File: src/rtl/macro_cell_evaluator_pkg.sv
// Shared encodings for the macro/micro board evaluators: cell and outcome codes,
// FSM states and the tic-tac-toe win-line table (cell indices 0..8, row-major).
package macro_cell_evaluator_pkg;

  localparam logic [1:0] CELL_EMPTY = 2'b00;
  localparam logic [1:0] CELL_P1    = 2'b01;
  localparam logic [1:0] CELL_P2    = 2'b10;

  localparam logic [1:0] RES_ANDAMENTO = 2'b00;
  localparam logic [1:0] RES_P1        = 2'b01;
  localparam logic [1:0] RES_P2        = 2'b10;
  localparam logic [1:0] RES_EMPATE    = 2'b11;

  typedef enum logic [2:0] {
    ST_IDLE  = 3'd0,
    ST_READ  = 3'd1,
    ST_DRAIN = 3'd2,
    ST_EVAL  = 3'd3,
    ST_WRITE = 3'd4
  } state_t;

  // Cell k of the board (1..9) lives at index k-1.
  typedef logic [8:0][1:0] cells_t;

  localparam int unsigned N_LINES = 8;

  localparam logic [3:0] WIN_LINES [N_LINES][3] = '{
    '{4'd0, 4'd1, 4'd2},
    '{4'd3, 4'd4, 4'd5},
    '{4'd6, 4'd7, 4'd8},
    '{4'd0, 4'd3, 4'd6},
    '{4'd1, 4'd4, 4'd7},
    '{4'd2, 4'd5, 4'd8},
    '{4'd0, 4'd4, 4'd8},
    '{4'd2, 4'd4, 4'd6}
  };

endpackage

File: src/rtl/macro_cell_evaluator_tic_tac_toe_check.sv
// Combinational 3x3 board judge: P1 line beats P2 line, then full board is a draw.
// Code 11 never matches a player, so it behaves as an empty cell.
module tic_tac_toe_check
  import macro_cell_evaluator_pkg::*;
(
  input  cells_t     cells,
  output logic [1:0] outcome
);

  logic w_p1_line;
  logic w_p2_line;
  logic w_full;

  always_comb begin
    w_p1_line = 1'b0;
    w_p2_line = 1'b0;
    w_full    = 1'b1;
    for (int l = 0; l < N_LINES; l++) begin
      if (cells[WIN_LINES[l][0]] == CELL_P1 && cells[WIN_LINES[l][1]] == CELL_P1 &&
          cells[WIN_LINES[l][2]] == CELL_P1)
        w_p1_line = 1'b1;
      if (cells[WIN_LINES[l][0]] == CELL_P2 && cells[WIN_LINES[l][1]] == CELL_P2 &&
          cells[WIN_LINES[l][2]] == CELL_P2)
        w_p2_line = 1'b1;
    end
    for (int c = 0; c < 9; c++) begin
      if (cells[c] != CELL_P1 && cells[c] != CELL_P2)
        w_full = 1'b0;
    end

    if (w_p1_line)      outcome = RES_P1;
    else if (w_p2_line) outcome = RES_P2;
    else if (w_full)    outcome = RES_EMPATE;
    else                outcome = RES_ANDAMENTO;
  end

endmodule

File: src/rtl/macro_cell_evaluator.sv
// Reads the 9 cells of one micro board, judges it and writes the outcome into the
// macro-board state RAM. Start-to-done latency is 12 cycles.
module macro_cell_evaluator
  import macro_cell_evaluator_pkg::*;
(
  input  logic       clk,
  input  logic       reset,
  input  logic       start,
  input  logic [3:0] macro_addr,
  output logic [7:0] rd_addr,
  input  logic [1:0] rd_data,
  output logic       board_we,
  output logic [3:0] board_addr,
  output logic [1:0] board_data,
  output logic       busy,
  output logic       done,
  output logic [1:0] result
);

  state_t     r_state;
  state_t     w_next;
  logic [3:0] r_macro;
  logic [3:0] r_idx;
  cells_t     r_cells;
  logic [7:0] r_rd_addr;
  logic       r_board_we;
  logic [3:0] r_board_addr;
  logic [1:0] r_board_data;
  logic       r_busy;
  logic       r_done;
  logic [1:0] r_result;

  logic       w_accept;
  logic       w_last_rd;
  logic [1:0] w_outcome;

  assign w_accept  = (r_state == ST_IDLE) && start &&
                     (macro_addr >= 4'd1) && (macro_addr <= 4'd9);
  assign w_last_rd = (r_idx == 4'd9);

  tic_tac_toe_check u_check (
    .cells   (r_cells),
    .outcome (w_outcome)
  );

  always_ff @(posedge clk) begin
    if (reset) r_state <= ST_IDLE;
    else       r_state <= w_next;
  end

  always_comb begin
    w_next = r_state;
    case (r_state)
      ST_IDLE:  if (w_accept) w_next = ST_READ;
      ST_READ:  if (w_last_rd) w_next = ST_DRAIN;
      ST_DRAIN: w_next = ST_EVAL;
      ST_EVAL:  w_next = ST_WRITE;
      ST_WRITE: w_next = ST_IDLE;
      default:  w_next = ST_IDLE;
    endcase
  end

  // RAM data lags the address by one cycle, so cell k-1 arrives while address k is out.
  always_ff @(posedge clk) begin
    if (reset) begin
      r_macro      <= 4'd0;
      r_idx        <= 4'd0;
      r_cells      <= '0;
      r_rd_addr    <= 8'd0;
      r_board_we   <= 1'b0;
      r_board_addr <= 4'd0;
      r_board_data <= 2'b00;
      r_busy       <= 1'b0;
      r_done       <= 1'b0;
      r_result     <= RES_ANDAMENTO;
    end else begin
      r_board_we <= 1'b0;
      r_done     <= 1'b0;
      case (r_state)
        ST_IDLE: begin
          if (w_accept) begin
            r_macro   <= macro_addr;
            r_idx     <= 4'd1;
            r_rd_addr <= {macro_addr, 4'd1};
            r_busy    <= 1'b1;
            r_result  <= RES_ANDAMENTO;
          end
        end
        ST_READ: begin
          if (r_idx != 4'd1)
            r_cells[r_idx - 4'd2] <= rd_data;
          if (w_last_rd) begin
            r_rd_addr <= 8'd0;
          end else begin
            r_idx     <= r_idx + 4'd1;
            r_rd_addr <= {r_macro, r_idx + 4'd1};
          end
        end
        ST_DRAIN: r_cells[8] <= rd_data;
        ST_EVAL: begin
          r_result <= w_outcome;
          r_busy   <= 1'b0;
          r_done   <= 1'b1;
          if (w_outcome != RES_ANDAMENTO) begin
            r_board_we   <= 1'b1;
            r_board_addr <= r_macro;
            r_board_data <= w_outcome;
          end
        end
        default: ;
      endcase
    end
  end

  assign rd_addr    = r_rd_addr;
  assign board_we   = r_board_we;
  assign board_addr = r_board_addr;
  assign board_data = r_board_data;
  assign busy       = r_busy;
  assign done       = r_done;
  assign result     = r_result;

endmodule

File: config.mk
export PLATFORM = ihp-sg13g2
export DESIGN_NAME = macro_cell_evaluator
export DESIGN_NICKNAME = d
export VERILOG_FILES = /design/src/rtl/macro_cell_evaluator_pkg.sv /design/src/rtl/macro_cell_evaluator_tic_tac_toe_check.sv /design/src/rtl/macro_cell_evaluator.sv
export SDC_FILE = /design/constraint.sdc
export NUM_CORES = 1
export LEC_CHECK = 0
export BUFFER_PORTS_ARGS = -buffer_cell sg13g2_buf_4
export CAP_MARGIN = 20
export CORE_UTILIZATION = 60
export DETAILED_ROUTE_END_ITERATION = 8
export PLACE_DENSITY = 0.83
export SLEW_MARGIN = 20
export SYNTH_ARGS = -nofsm -noshare
export SYNTH_HDL_FRONTEND = slang
export SYNTH_SLANG_ARGS = --single-unit
File: constraint.sdc
create_clock -name clk -period 1.93 [get_ports clk]
set_input_delay 0.0965 -clock clk [delete_from_list [all_inputs] [get_ports clk]]
set_output_delay 0.0965 -clock clk [all_outputs]
set_load 0.05 [all_outputs]
== Word level (Yosys, flattened, before mapping) ==
Cells that the tools add are included.

* Flip-flop bits (word level): 48
* Memory bits (read-only): 0
* Output and inout port bits: 19
* Word-level logic and storage cells: 178
* Input bits: 9
* Memory bits (writable): 0
* Memories kept: 0
* Latch bits: 0

* $mul: 0
* Add/subtract/negate cells: 2
* Bitwise gates (word level): 1
* Shift-type cells: 0
* Reduce and logical (&&, ||, !) cells: 59
* Eq/ne operators: 45
* Magnitude comparators: 4
* Div/mod/pow operators: 0
* Multiplexer cells: 48

{| class="wikitable"
|+ Operator list
! kind !! number
|-
| 1-bit logical AND || 45
|-
| 1-bit 2-to-1 mux || 28
|-
| 2-bit inequality test, second input constant || 13
|-
| 18-bit bitwise mux || 1
|-
| 2-bit by 1-bit == test with 1-bit output, second input constant || 9
|-
| 2-bit == test, second input constant || 9
|-
| 18-bit 2-to-1 mux || 1
|-
| 2-bit by 1-bit inequality test with 1-bit output, second input constant || 9
|-
| 8-bit 2-to-1 mux || 2
|-
| 8-bit case mux with 2 select lines || 1
|-
| 2-bit AND reduction || 7
|-
| 3-bit case mux with 4 select lines || 1
|-
| 2-bit 2-to-1 mux || 5
|-
| 2-bit demux with 4-bit select || 1
|-
| 4-bit by 1-bit >= comparator with 1-bit output, second input constant || 2
|-
| 4-bit 2-to-1 mux || 2
|-
| 2-bit case mux with 2 select lines || 2
|-
| 4-bit case mux with 2 select lines || 1
|-
| 2-bit nonzero test || 4
|-
| 3-bit by 2-bit == test with 1-bit output, second input constant || 2
|-
| 3-bit 2-to-1 mux || 2
|-
| 4-bit by 5-bit less-than comparator with 1-bit output, second input constant || 1
|-
| 4-bit by 1-bit adder with 4-bit output, second input constant || 1
|-
| 4-bit == test, second input constant || 1
|-
| 9 further kinds || 9
|}

== Depth between registers and ports, before layout ==
Gate-level depths: netlist (run 1).

* Depth in word-level cells: 16
* Mapped depth: 8
* Mapped depth without buffers: 7

== Hierarchy ==
A second synthesis (run 1) with hierarchy kept.

* Cells, all modules: 279
* Area total of the unflattened synthesis: 4,724.2 um^2

{| class="wikitable"
|+ By module, submodules not included
! module !! times used !! cells an instance !! sequential area each (um^2) !! area an instance (um^2)
|-
| macro_cell_evaluator || 1 || 227 || 2,351.5 || 4,189.1
|-
| tic_tac_toe_check || 1 || 52 || 0.0 || 535.0
|}

== Worst setup path before layout (run 1) ==
Ideal clock, no wire load.

* Path type: flip-flop to flip-flop
* Start: register r_cells[4] (netlist name)
* End: register r_board_addr[0] (netlist: board_addr[0])
* Period minus slack after synthesis: 1,137 ps
* Buffers on the path: 0
* Stages on the path, launching flop included: 8
* Data arrival time: 1,015 ps
* Required time: 1,808 ps
* Setup time: 122 ps
* Setup slack: 793 ps
* Cell sequence: dfrbpq_1 nor2b_2 a22oi_1 nor2b_1 nor4_2 nand3_1 nand2_2 mux2_1

* Cells in the longest elaborated chain, start to end: 14
* Elaborated cells between the ends (all ways): 43
* Classes of those cells: eq/ne (4); mux (26); reduce/logical (13)

{| class="wikitable"
|+ RTL lines
! what !! RTL line !! text
|-
| from (decl) || macro_cell_evaluator.sv:24 || <nowiki>cells_t r_cells;</nowiki>
|-
| from (signal, indexed assignment) || macro_cell_evaluator.sv:91 || <nowiki>r_cells[r_idx - 4'd2] <= rd_data;</nowiki>
|-
| 2-bit by 1-bit inequality test with 1-bit output (tied with other cells) || macro_cell_evaluator_tic_tac_toe_check.sv:27 || <nowiki>if (cells[c] != CELL_P1 && cells[c] != CELL_P2)</nowiki>
|-
| 1-bit logical AND (on tied branches) || macro_cell_evaluator_tic_tac_toe_check.sv:27, macro_cell_evaluator_tic_tac_toe_check.sv:22 ||
|-
| 1-bit 2-to-1 mux (on tied branches) (7 in series) || macro_cell_evaluator_tic_tac_toe_check.sv:27, macro_cell_evaluator_tic_tac_toe_check.sv:22 ||
|-
| 2-bit 2-to-1 mux / 1-bit 2-to-1 mux (equally long branches) || macro_cell_evaluator_tic_tac_toe_check.sv:33, macro_cell_evaluator_tic_tac_toe_check.sv:22 ||
|-
| 2-bit 2-to-1 mux || macro_cell_evaluator_tic_tac_toe_check.sv:32 || <nowiki>else if (w_p2_line) outcome = RES_P2;</nowiki>
|-
| 2-bit 2-to-1 mux * || macro_cell_evaluator_tic_tac_toe_check.sv:31 || <nowiki>if (w_p1_line) outcome = RES_P1;</nowiki>
|-
| 2-bit nonzero test * || macro_cell_evaluator.sv:104 || <nowiki>if (w_outcome != RES_ANDAMENTO) begin</nowiki>
|-
| 2-bit AND reduction (no line) * || n/a ||
|-
| to (signal assigned) || macro_cell_evaluator.sv:106 || <nowiki>r_board_addr <= r_macro;</nowiki>
|-
| to (decl) || macro_cell_evaluator.sv:27 || <nowiki>logic [3:0] r_board_addr;</nowiki>
|}

Mark *: on every way between the ends. The rest lies on a longest branch, timed or not.
A chain may end at the register's enable or synchronous reset.

== Worst setup path after layout (run 1) ==
* Start: register r_cells[4] (netlist name)
* End: register r_board_addr[1] (netlist: board_addr[1])

Same word-level chain as after synthesis.

==> out/metrics.csv, run 1 <==
metric,value,unit
synth_cell_types,30,
startpoint_type,flop,
clkSlewWorstSetupHoldPaths,0.05,ns
drc,0,
root_buffer,buf_4,
crit_type,reg -> reg,
crit-reg2reg-launch,r_cells[4]$_SDFFE_PP0P_,
drv_fanout,0,
final_cell_mix,"dfrbpq_1, tiehi, nand2_1, buf_4, a21oi_1",
dieArea,0.0151,sq mm
max_freq,753,MHz
crit_arrival,1.44,ns
start_util,63.7,%
outcome,"complete, no violations",
drt_first_pass_iters,4,
grt_pass1_wl,13.0,mm
clock_skew,0.00818,ns
cts_sinks,48,
antenna_cells,0,
hpwlAfterDp,6.28,mm
grt_max_degree,9,
antenna_found_initial,0,
avgSynthCellArea,16.2,sq um
drt_wl_total,7.90,mm
timing.rr.end,board_addr[1]$_SDFFE_PP0P_,
synth-main-ff-cell,dfrbpq_1,
layout.nets,383,
instances_no_fill,372,
clk_latency,0.24,ns
wl_metal3,3.12,mm
fin_crit,1.33,ns
min_period_over_period,68.8,%
seq_area_frac_synth,50.8,%
taps,0,
core-area,0.00726,sq mm
crit_path_end_kind,flop,
hold_class,in -> reg,
hold_violations,0,
ctsResizeCount,0,
vias_per_cell,5.70,
gr-total-overflow,0,
area_delta_synth_final,19.2,%
postCtsSetupRepairBufs,0,
rr_worst_depth,7,
fin_tns_setup,0,ns
io_pins,28,
pwr_density_cell,373,mW/mm^2
ir_worst_vdd,2.38,mV
setup-violations-final,0,
num_rows,22,
cts_max_path_buffers,2,
cts_tree,built,
p_leak,133,nW
cp_max_fo,6,
htreeDepth,3,
ctsHoldBuffers,0,
fp.dieW,123,um
reg2reg_slack,0.60,ns
whs,0.0308,ns
netlist_area,0.00463,sq mm
num_vias,2119,
drtIter0Drc,168,
synth_seq_cells,48,
grt_pass1_vias,2158,
drive_above_1_share,14.5,%
drv_slew,0,
route.metal4.wl,275,um
startpoint,r_cells[4]$_SDFFE_PP0P_,
max_slew_margin,87.7,%
die_y,123,um
synth_cells,285,
post-place-cells,363,
grt_use_total,7.55,%
ant_nets,0,
fillerInstances,344,
rsz0062_at_grt,no,
metal2_length,4.50,mm
cts_made_buffers,9,
endpoint,board_addr[1]$_SDFFE_PP0P_,
post_drt_wl_per_cell,21.2,um
gp_congestion,0.458,
tightest_slew,0.309,ns
drv.max_cap_violation_count,0,
numPortBuffers,27,
yosysWarnings,1,
required,2.05,ns
worst min-delay path by stage:
stage,from,slack [ns],cells past startpoint,endpoint
3_3_place_gp,rd_data[0],0.27,3,r_cells[10]$_SDFFE_PP0P_
4_1_cts,rd_data[0],0.03,3,r_cells[10]$_SDFFE_PP0P_
5_1_grt,rd_data[0],0.02,3,r_cells[10]$_SDFFE_PP0P_
6_report,rd_data[0],0.03,3,r_cells[10]$_SDFFE_PP0P_
2_1_floorplan,reset,0.17,1,r_state[2]$_SDFFE_PP0P_
3_5_place_dp,rd_data[0],0.28,3,r_cells[10]$_SDFFE_PP0P_
critical path, stage by stage (launching register included):
cell and delay, ns:
dfrbpq_1 0.21, nor2b_2 0.11, a22oi_1 0.09, nor2b_1 0.06
nor4_2 0.27, nand3_1 0.18, nand2_2 0.10, mux2_1 0.18
where the power goes:
group          internal [mW]  switching [mW]
registers               1.40          0.0266
clock network          0.171           0.204
logic                  0.105           0.152
synthesized netlist by cell type, types with 2 or more instances:
library cell / instances / area, sq um
nand3_1: 12 / 109
a22oi_1: 14 / 152
nor3_1: 9 / 81.6
xnor2_1: 4 / 58.1
dfrbpq_1: 48 / 2350
nand2b_1: 14 / 127
nand3b_1: 2 / 25.4
buf_2: 2 / 18.1
nor3_2: 2 / 32.7
nor2_1: 17 / 123
and2_1: 3 / 27.2
nor2b_1: 30 / 272
nor2b_2: 11 / 140
and3_1: 2 / 25.4
a21oi_1: 31 / 281
nand2b_2: 2 / 29.0
inv_1: 6 / 32.7
buf_1: 10 / 72.6
a21o_1: 3 / 38.1
o21ai_1: 9 / 81.6
xor2_1: 2 / 29.0
nor4_2: 2 / 43.5
nand2_1: 36 / 261
mux2_1: 8 / 145
flip-flops by register name, indices dropped and copies added, names as in the netlist, 2 cells and up:
signal and count:
result 2, r_cells 18, r_idx 4, board_data 2, board_addr 4, r_macro 4, r_state 3, rd_addr 8
layout make-up:
class                      count  area [sq um]  area share (%)
tie                           48           348            6.31
clock buffer                   9           131            2.37
multi-input combinational    218          2150            38.9
timing repair buffer          43           508            9.21
sequential                    48          2350            42.6
inverter                       6          32.7           0.592
through the flow:
stage | worst slack, ns | util, % | area (sq um) | power, mW
floorplan | 0.793 | - | 4970 | 1.62
global placement | 0.669 | 74.2 | 5390 | 1.69
detailed placement | 0.633 | 74.2 | 5390 | 1.70
CTS | 0.609 | 75.9 | 5520 | 2.06
global route | 0.509 | 75.9 | 5520 | 2.12
finish | 0.602 | 75.9 | 5520 | 2.06
routing by layer:
layer | GRT usage [%] | part of all wire (%) | vias up
Metal3 | 10.9 | 40 | 50
Metal2 | 20.5 | 57 | 933
Metal1 | - | - | 1136
Metal5 | 0 | 0 | -
Metal4 | 0.0307 | 3.5 | 0
cell families after synthesis:
kind of cell / Yosys count / synth area share (%)
AOI/OAI and AO/OA: 58 / 12.3
xor gates and xnor gates: 6 / 1.88
buffers and inverters: 18 / 2.67
DFF: 48 / 50.8
muxes: 8 / 3.14
other: 1 / 0.157
and+or+nand+nor: 146 / 29.1
Power figures use the tool's default switching activity.
==> inputs of run 2 (changes only) <==
Settings changed: CORE_UTILIZATION 60 to 58, PLACE_DENSITY 0.83 to 0.81.
Clock period 1.93 ns to 1.35 ns, I/O delays scaled along.
==> run 2 against run 1 <==
  * Global-route usage down 0.39 points
  * Clock power increased by 42%
  * Non-clock buffer count is 10 higher
  * Via count is 1.2% lower
  * Critical path depth stayed put
  * Final area increased by 1.5%
  * Fmax rose by 7.7%
  * Sequential power increased by 43%
  * Count of clock-buffer cells in the layout stayed put
  * Sequential share of layout area fell by 0.62 points
  * Largest cell class unchanged
  * Largest power group unchanged
==> out/metrics.csv, run 2 (synthesis results as in run 1) <==
metric,value,unit
max_freq,811,MHz
drv_slew,0,
top_register,r_cells,
drt_wl_total,7.52,mm
crit_arrival,1.34,ns
drt_first_pass_iters,4,
p_leak,159,nW
crit_type,reg -> reg,
required,1.46,ns
max_slew_margin,87.7,%
clkSlewWorstSetupHoldPaths,0.05,ns
drv_fanout,0,
hold_violations,0,
final_core_util,72.5,%
num_vias,2093,
grt_use_total,7.16,%
ant_nets,0,
clk_latency,0.23,ns
startpoint_type,flop,
final_cell_mix,"dfrbpq_1, tiehi, nand2_1, buf_4, a21oi_1",
fillerInstances,372,
min_period_over_period,91.3,%
largest_reg_flops,18,
io_pins,28,
reg2reg_slack,0.12,ns
gr-total-overflow,0,
cp_max_fo,4,
cts_tree,built,
num_rows,23,
fp.dieW,124,um
hold_class,in -> reg,
numPortBuffers,27,
dieArea,0.0155,sq mm
die_y,124,um
root_buffer,buf_4,
cts_max_path_buffers,2,
vias_per_cell,5.48,
fin_crit,1.23,ns
hpwlAfterDp,5.96,mm
htreeDepth,3,
core-area,0.00772,sq mm
ctsResizeCount,0,
pwr_density_cell,527,mW/mm^2
gp_congestion,0.456,
taps,0,
crit_path_end_kind,flop,
drtIter0Drc,89,
ff_latch_area,0.00235,sq mm
ir_worst_vdd,5.85,mV
multiInputGateArea,0.00215,sq mm
outcome,"complete, no violations",
clock_skew,0.00312,ns
cts_sinks,48,
drc,0,
antenna_cells,0,
cts_made_buffers,9,
area_delta_synth_final,21.0,%
rsz0062_at_grt,no,
tightest_slew,0.308,ns
finalPower,2.95,mW
setup-violations-final,0,
drv.max_cap_violation_count,0,
layout.nets,393,
fin_tns_setup,0,ns
drive_above_1_share,14.1,%
post_drt_wl_per_cell,19.7,um
whs,0.0138,ns
grt_pass1_wl,12.8,mm
antenna_found_initial,0,
grt_pass1_vias,2180,
start_util,60.0,%
grt_max_degree,9,
## run 2: final cells by class
class	count	area share (%)
Sequential cell	48	42.0
Multi-Input combinational cell	218	38.3
Timing Repair Buffer	53	10.5
Tie cell	48	6.22
Clock buffer	9	2.33
Inverter	6	0.583
## run 2: metrics by stage
step,instances,setup WS [ns],cell area [sq um]
floorplan,332,0.213,4970
global placement,368,0.119,5420
global route,382,0.00854,5600
finish,382,0.117,5600
detailed placement,368,0.120,5420
CTS,378,0.105,5570
## run 2: final timing paths
| kind | from | endpoint | cells after the start |
|---|---|---|---|
| min reg2reg | board_data[1]$_SDFFE_PP0P_ | board_data[1]$_SDFFE_PP0P_ | 2 |
| max | r_cells[9]$_SDFFE_PP0P_ | board_addr[0]$_SDFFE_PP0P_ | 7 |
| min | macro_addr[0] | r_macro[0]$_SDFFE_PP0P_ | 3 |
| max reg2reg | r_cells[9]$_SDFFE_PP0P_ | board_addr[0]$_SDFFE_PP0P_ | 7 |
## run 2: power by group
| part | total, mW | switching, mW | internal (mW) |
|---|---|---|---|
| Clock | 0.533 | 0.288 | 0.245 |
| Combinational | 0.380 | 0.220 | 0.160 |
| Sequential | 2.04 | 0.0354 | 2.00 |
| Total | 2.95 | 0.543 | 2.41 |
## run 2: routing by layer
layer / up-vias / global-route usage, % / wire (um)
Metal1: 1153 / - / -
Metal2: 908 / 18.9 / 4240
Metal3: 32 / 10.8 / 3150
Metal4: 0 / 0 / 135
Metal5: - / 0 / 0
## run 2: timing repair
| item | in CTS | in global routing |
|---|---|---|
| hold buffers | 1 | 0 |
| endpoints found under the hold margin | 4 | 0 |
| endpoints found under the setup margin | 0 | 6 |
| setup buffers | 0 | 4 |
## run 2: critical path, cell delays in order, from the launching register on
cell	delay [ns]
dfrbpq_1	0.23
nor2b_1	0.14
nor2_1	0.07
nor4_2	0.14
nand3b_1	0.16
nand3_1	0.11
nand2_2	0.11
mux2_1	0.15
==> inputs of run 3 (changes only) <==
Settings changed: CORE_ASPECT_RATIO set to 1.2, SLEW_MARGIN 20 to unset.
==> run 3 against run 2 <==
  * Core utilization grew 0.94 points
  * Clock power is essentially flat
  * Clock skew grew 0.0040 ns
  * Non-clock buffer count grew 2
  * Flip-flop and latch count is the same
  * First-iteration DRC count grew 100%
  * Die area grew 0.17%
  * Critical path type unchanged
==> out/metrics.csv, run 3 (synthesis results as in run 1) <==
metric,value,unit
final_cell_mix,"dfrbpq_1, tiehi, nand2_1, buf_4, a21oi_1",
tightest_slew,0.356,ns
crit-reg2reg-launch,r_cells[9]$_SDFFE_PP0P_,
clk_latency,0.23,ns
outcome,"complete, no violations",
wl_metal3,2.95,mm
place_area,0.00540,sq mm
vias_per_cell,5.56,
cts_tree,built,
hpwlAfterDp,5.98,mm
drv_slew,0,
fillerInstances,366,
gr-total-overflow,0,
startpoint,r_cells[9]$_SDFFE_PP0P_,
fin_tns_setup,0,ns
metal2_length,4.38,mm
antenna_cells,0,
startpoint_type,flop,
drt_first_pass_iters,4,
hold_class,in -> reg,
grt_use_total,7.31,%
drc,0,
die_y,133,um
dieArea,0.0155,sq mm
min_period_over_period,93.6,%
grt_pass1_wl,12.5,mm
core-area,0.00767,sq mm
taps,0,
fin_crit,1.26,ns
cts_sinks,48,
p_leak,153,nW
setup-violations-final,0,
ir_worst_vdd,5.83,mV
htreeDepth,3,
grt_pass1_vias,2102,
gp_congestion,0.462,
drv.max_cap_violation_count,0,
crit_path_end_kind,flop,
crit_chain,nor2b_1 -> nor2_1 -> nor4_2 -> nand3b_1 -> nand3_1 -> nand2_2 -> mux2_1,
crit_arrival,1.38,ns
numPortBuffers,27,
required,1.46,ns
layout.nets,395,
cp_max_fo,4,
max_slew_margin,85.8,%
cts_made_buffers,9,
post_drt_wl_per_cell,20.1,um
root_buffer,buf_4,
drtIter0Drc,182,
drv_fanout,0,
max_stage_delay,0.22,ns
clkSlewWorstSetupHoldPaths,0.04,ns
start_util,60.4,%
grt_max_degree,9,
hold_violations,0,
largest_reg_flops,18,
num_rows,25,
min_from,rd_data[1],
pwr_density_cell,525,mW/mm^2
drt_wl_total,7.72,mm
ant_nets,0,
top_register,r_cells,
cp_top_family,simple AND/OR/NAND/NOR gates,
route.metal4.wl,359,um
fin_area,0.00563,sq mm
antenna_found_initial,0,
crit_type,reg -> reg,
finalPower,2.95,mW
max_freq,791,MHz
num_vias,2134,
fp.dieW,117,um
ctsResizeCount,0,
final_core_util,73.5,%
cts_max_path_buffers,2,
drive_above_1_share,14.1,%
io_pins,28,
cp_slowest_cell,dfrbpq_1,
crit_buf_inv,0,
area_delta_synth_final,21.7,%
clock_skew,0.00714,ns
[run 3: cell count changes in the layout (fill, tap and decap cells not counted), sizes merged]
cell,previous run,this run
dlygate4sd3,1,3
[run 3: cell type report]
class	instances	area [sq um]	area share [%]
clock buffer	9	131	2.32
sequential	48	2350	41.8
inverter	6	32.7	0.580
tie	48	348	6.19
timing repair buffer	55	622	11.1
multi-input combinational	218	2150	38.1
[run 3: worst min-delay path, stage by stage]
cell and delay [ns]:
buf_4 0.07, nand2_1 0.03, a21oi_1 0.05
[run 3: worst paths after layout]
path	depth (start not counted)	endpoint	slack, ns
max	7	board_addr[0]$_SDFFE_PP0P_	0.09
min	3	r_cells[15]$_SDFFE_PP0P_	0.02
min reg2reg	2	board_data[1]$_SDFFE_PP0P_	0.29
max reg2reg	7	board_addr[0]$_SDFFE_PP0P_	0.09
[run 3: layer usage]
layer | vias to the layer above | track usage, % | part of all wire [%]
Metal5 | - | 0 | 0.43
Metal4 | 4 | 0 | 4.6
Metal3 | 62 | 9.93 | 38
Metal2 | 908 | 20.9 | 57
Metal1 | 1160 | - | -
[run 3: per-stage QoR]
stage	std cells	worst slack (ns)	hold WS [ns]
floorplan	332	0.213	0.145
detailed placement	365	0.0966	0.249
global route	384	-0.0153	0.00188
CTS	375	0.0687	0.00888
finish	384	0.0863	0.0233
global placement	365	0.126	0.253
[run 3: power breakdown]
| part | internal (mW) | switching, mW |
|---|---|---|
| clock network | 0.245 | 0.291 |
| registers | 2.00 | 0.0394 |
| logic | 0.163 | 0.213 |
| total | 2.41 | 0.544 |
[run 3: timing repair]
action,4_1_cts,5_1_grt
endpoints found under the setup margin,0,6
hold buffers,1,2
setup buffers,0,7
hold endpoints to repair,1,2
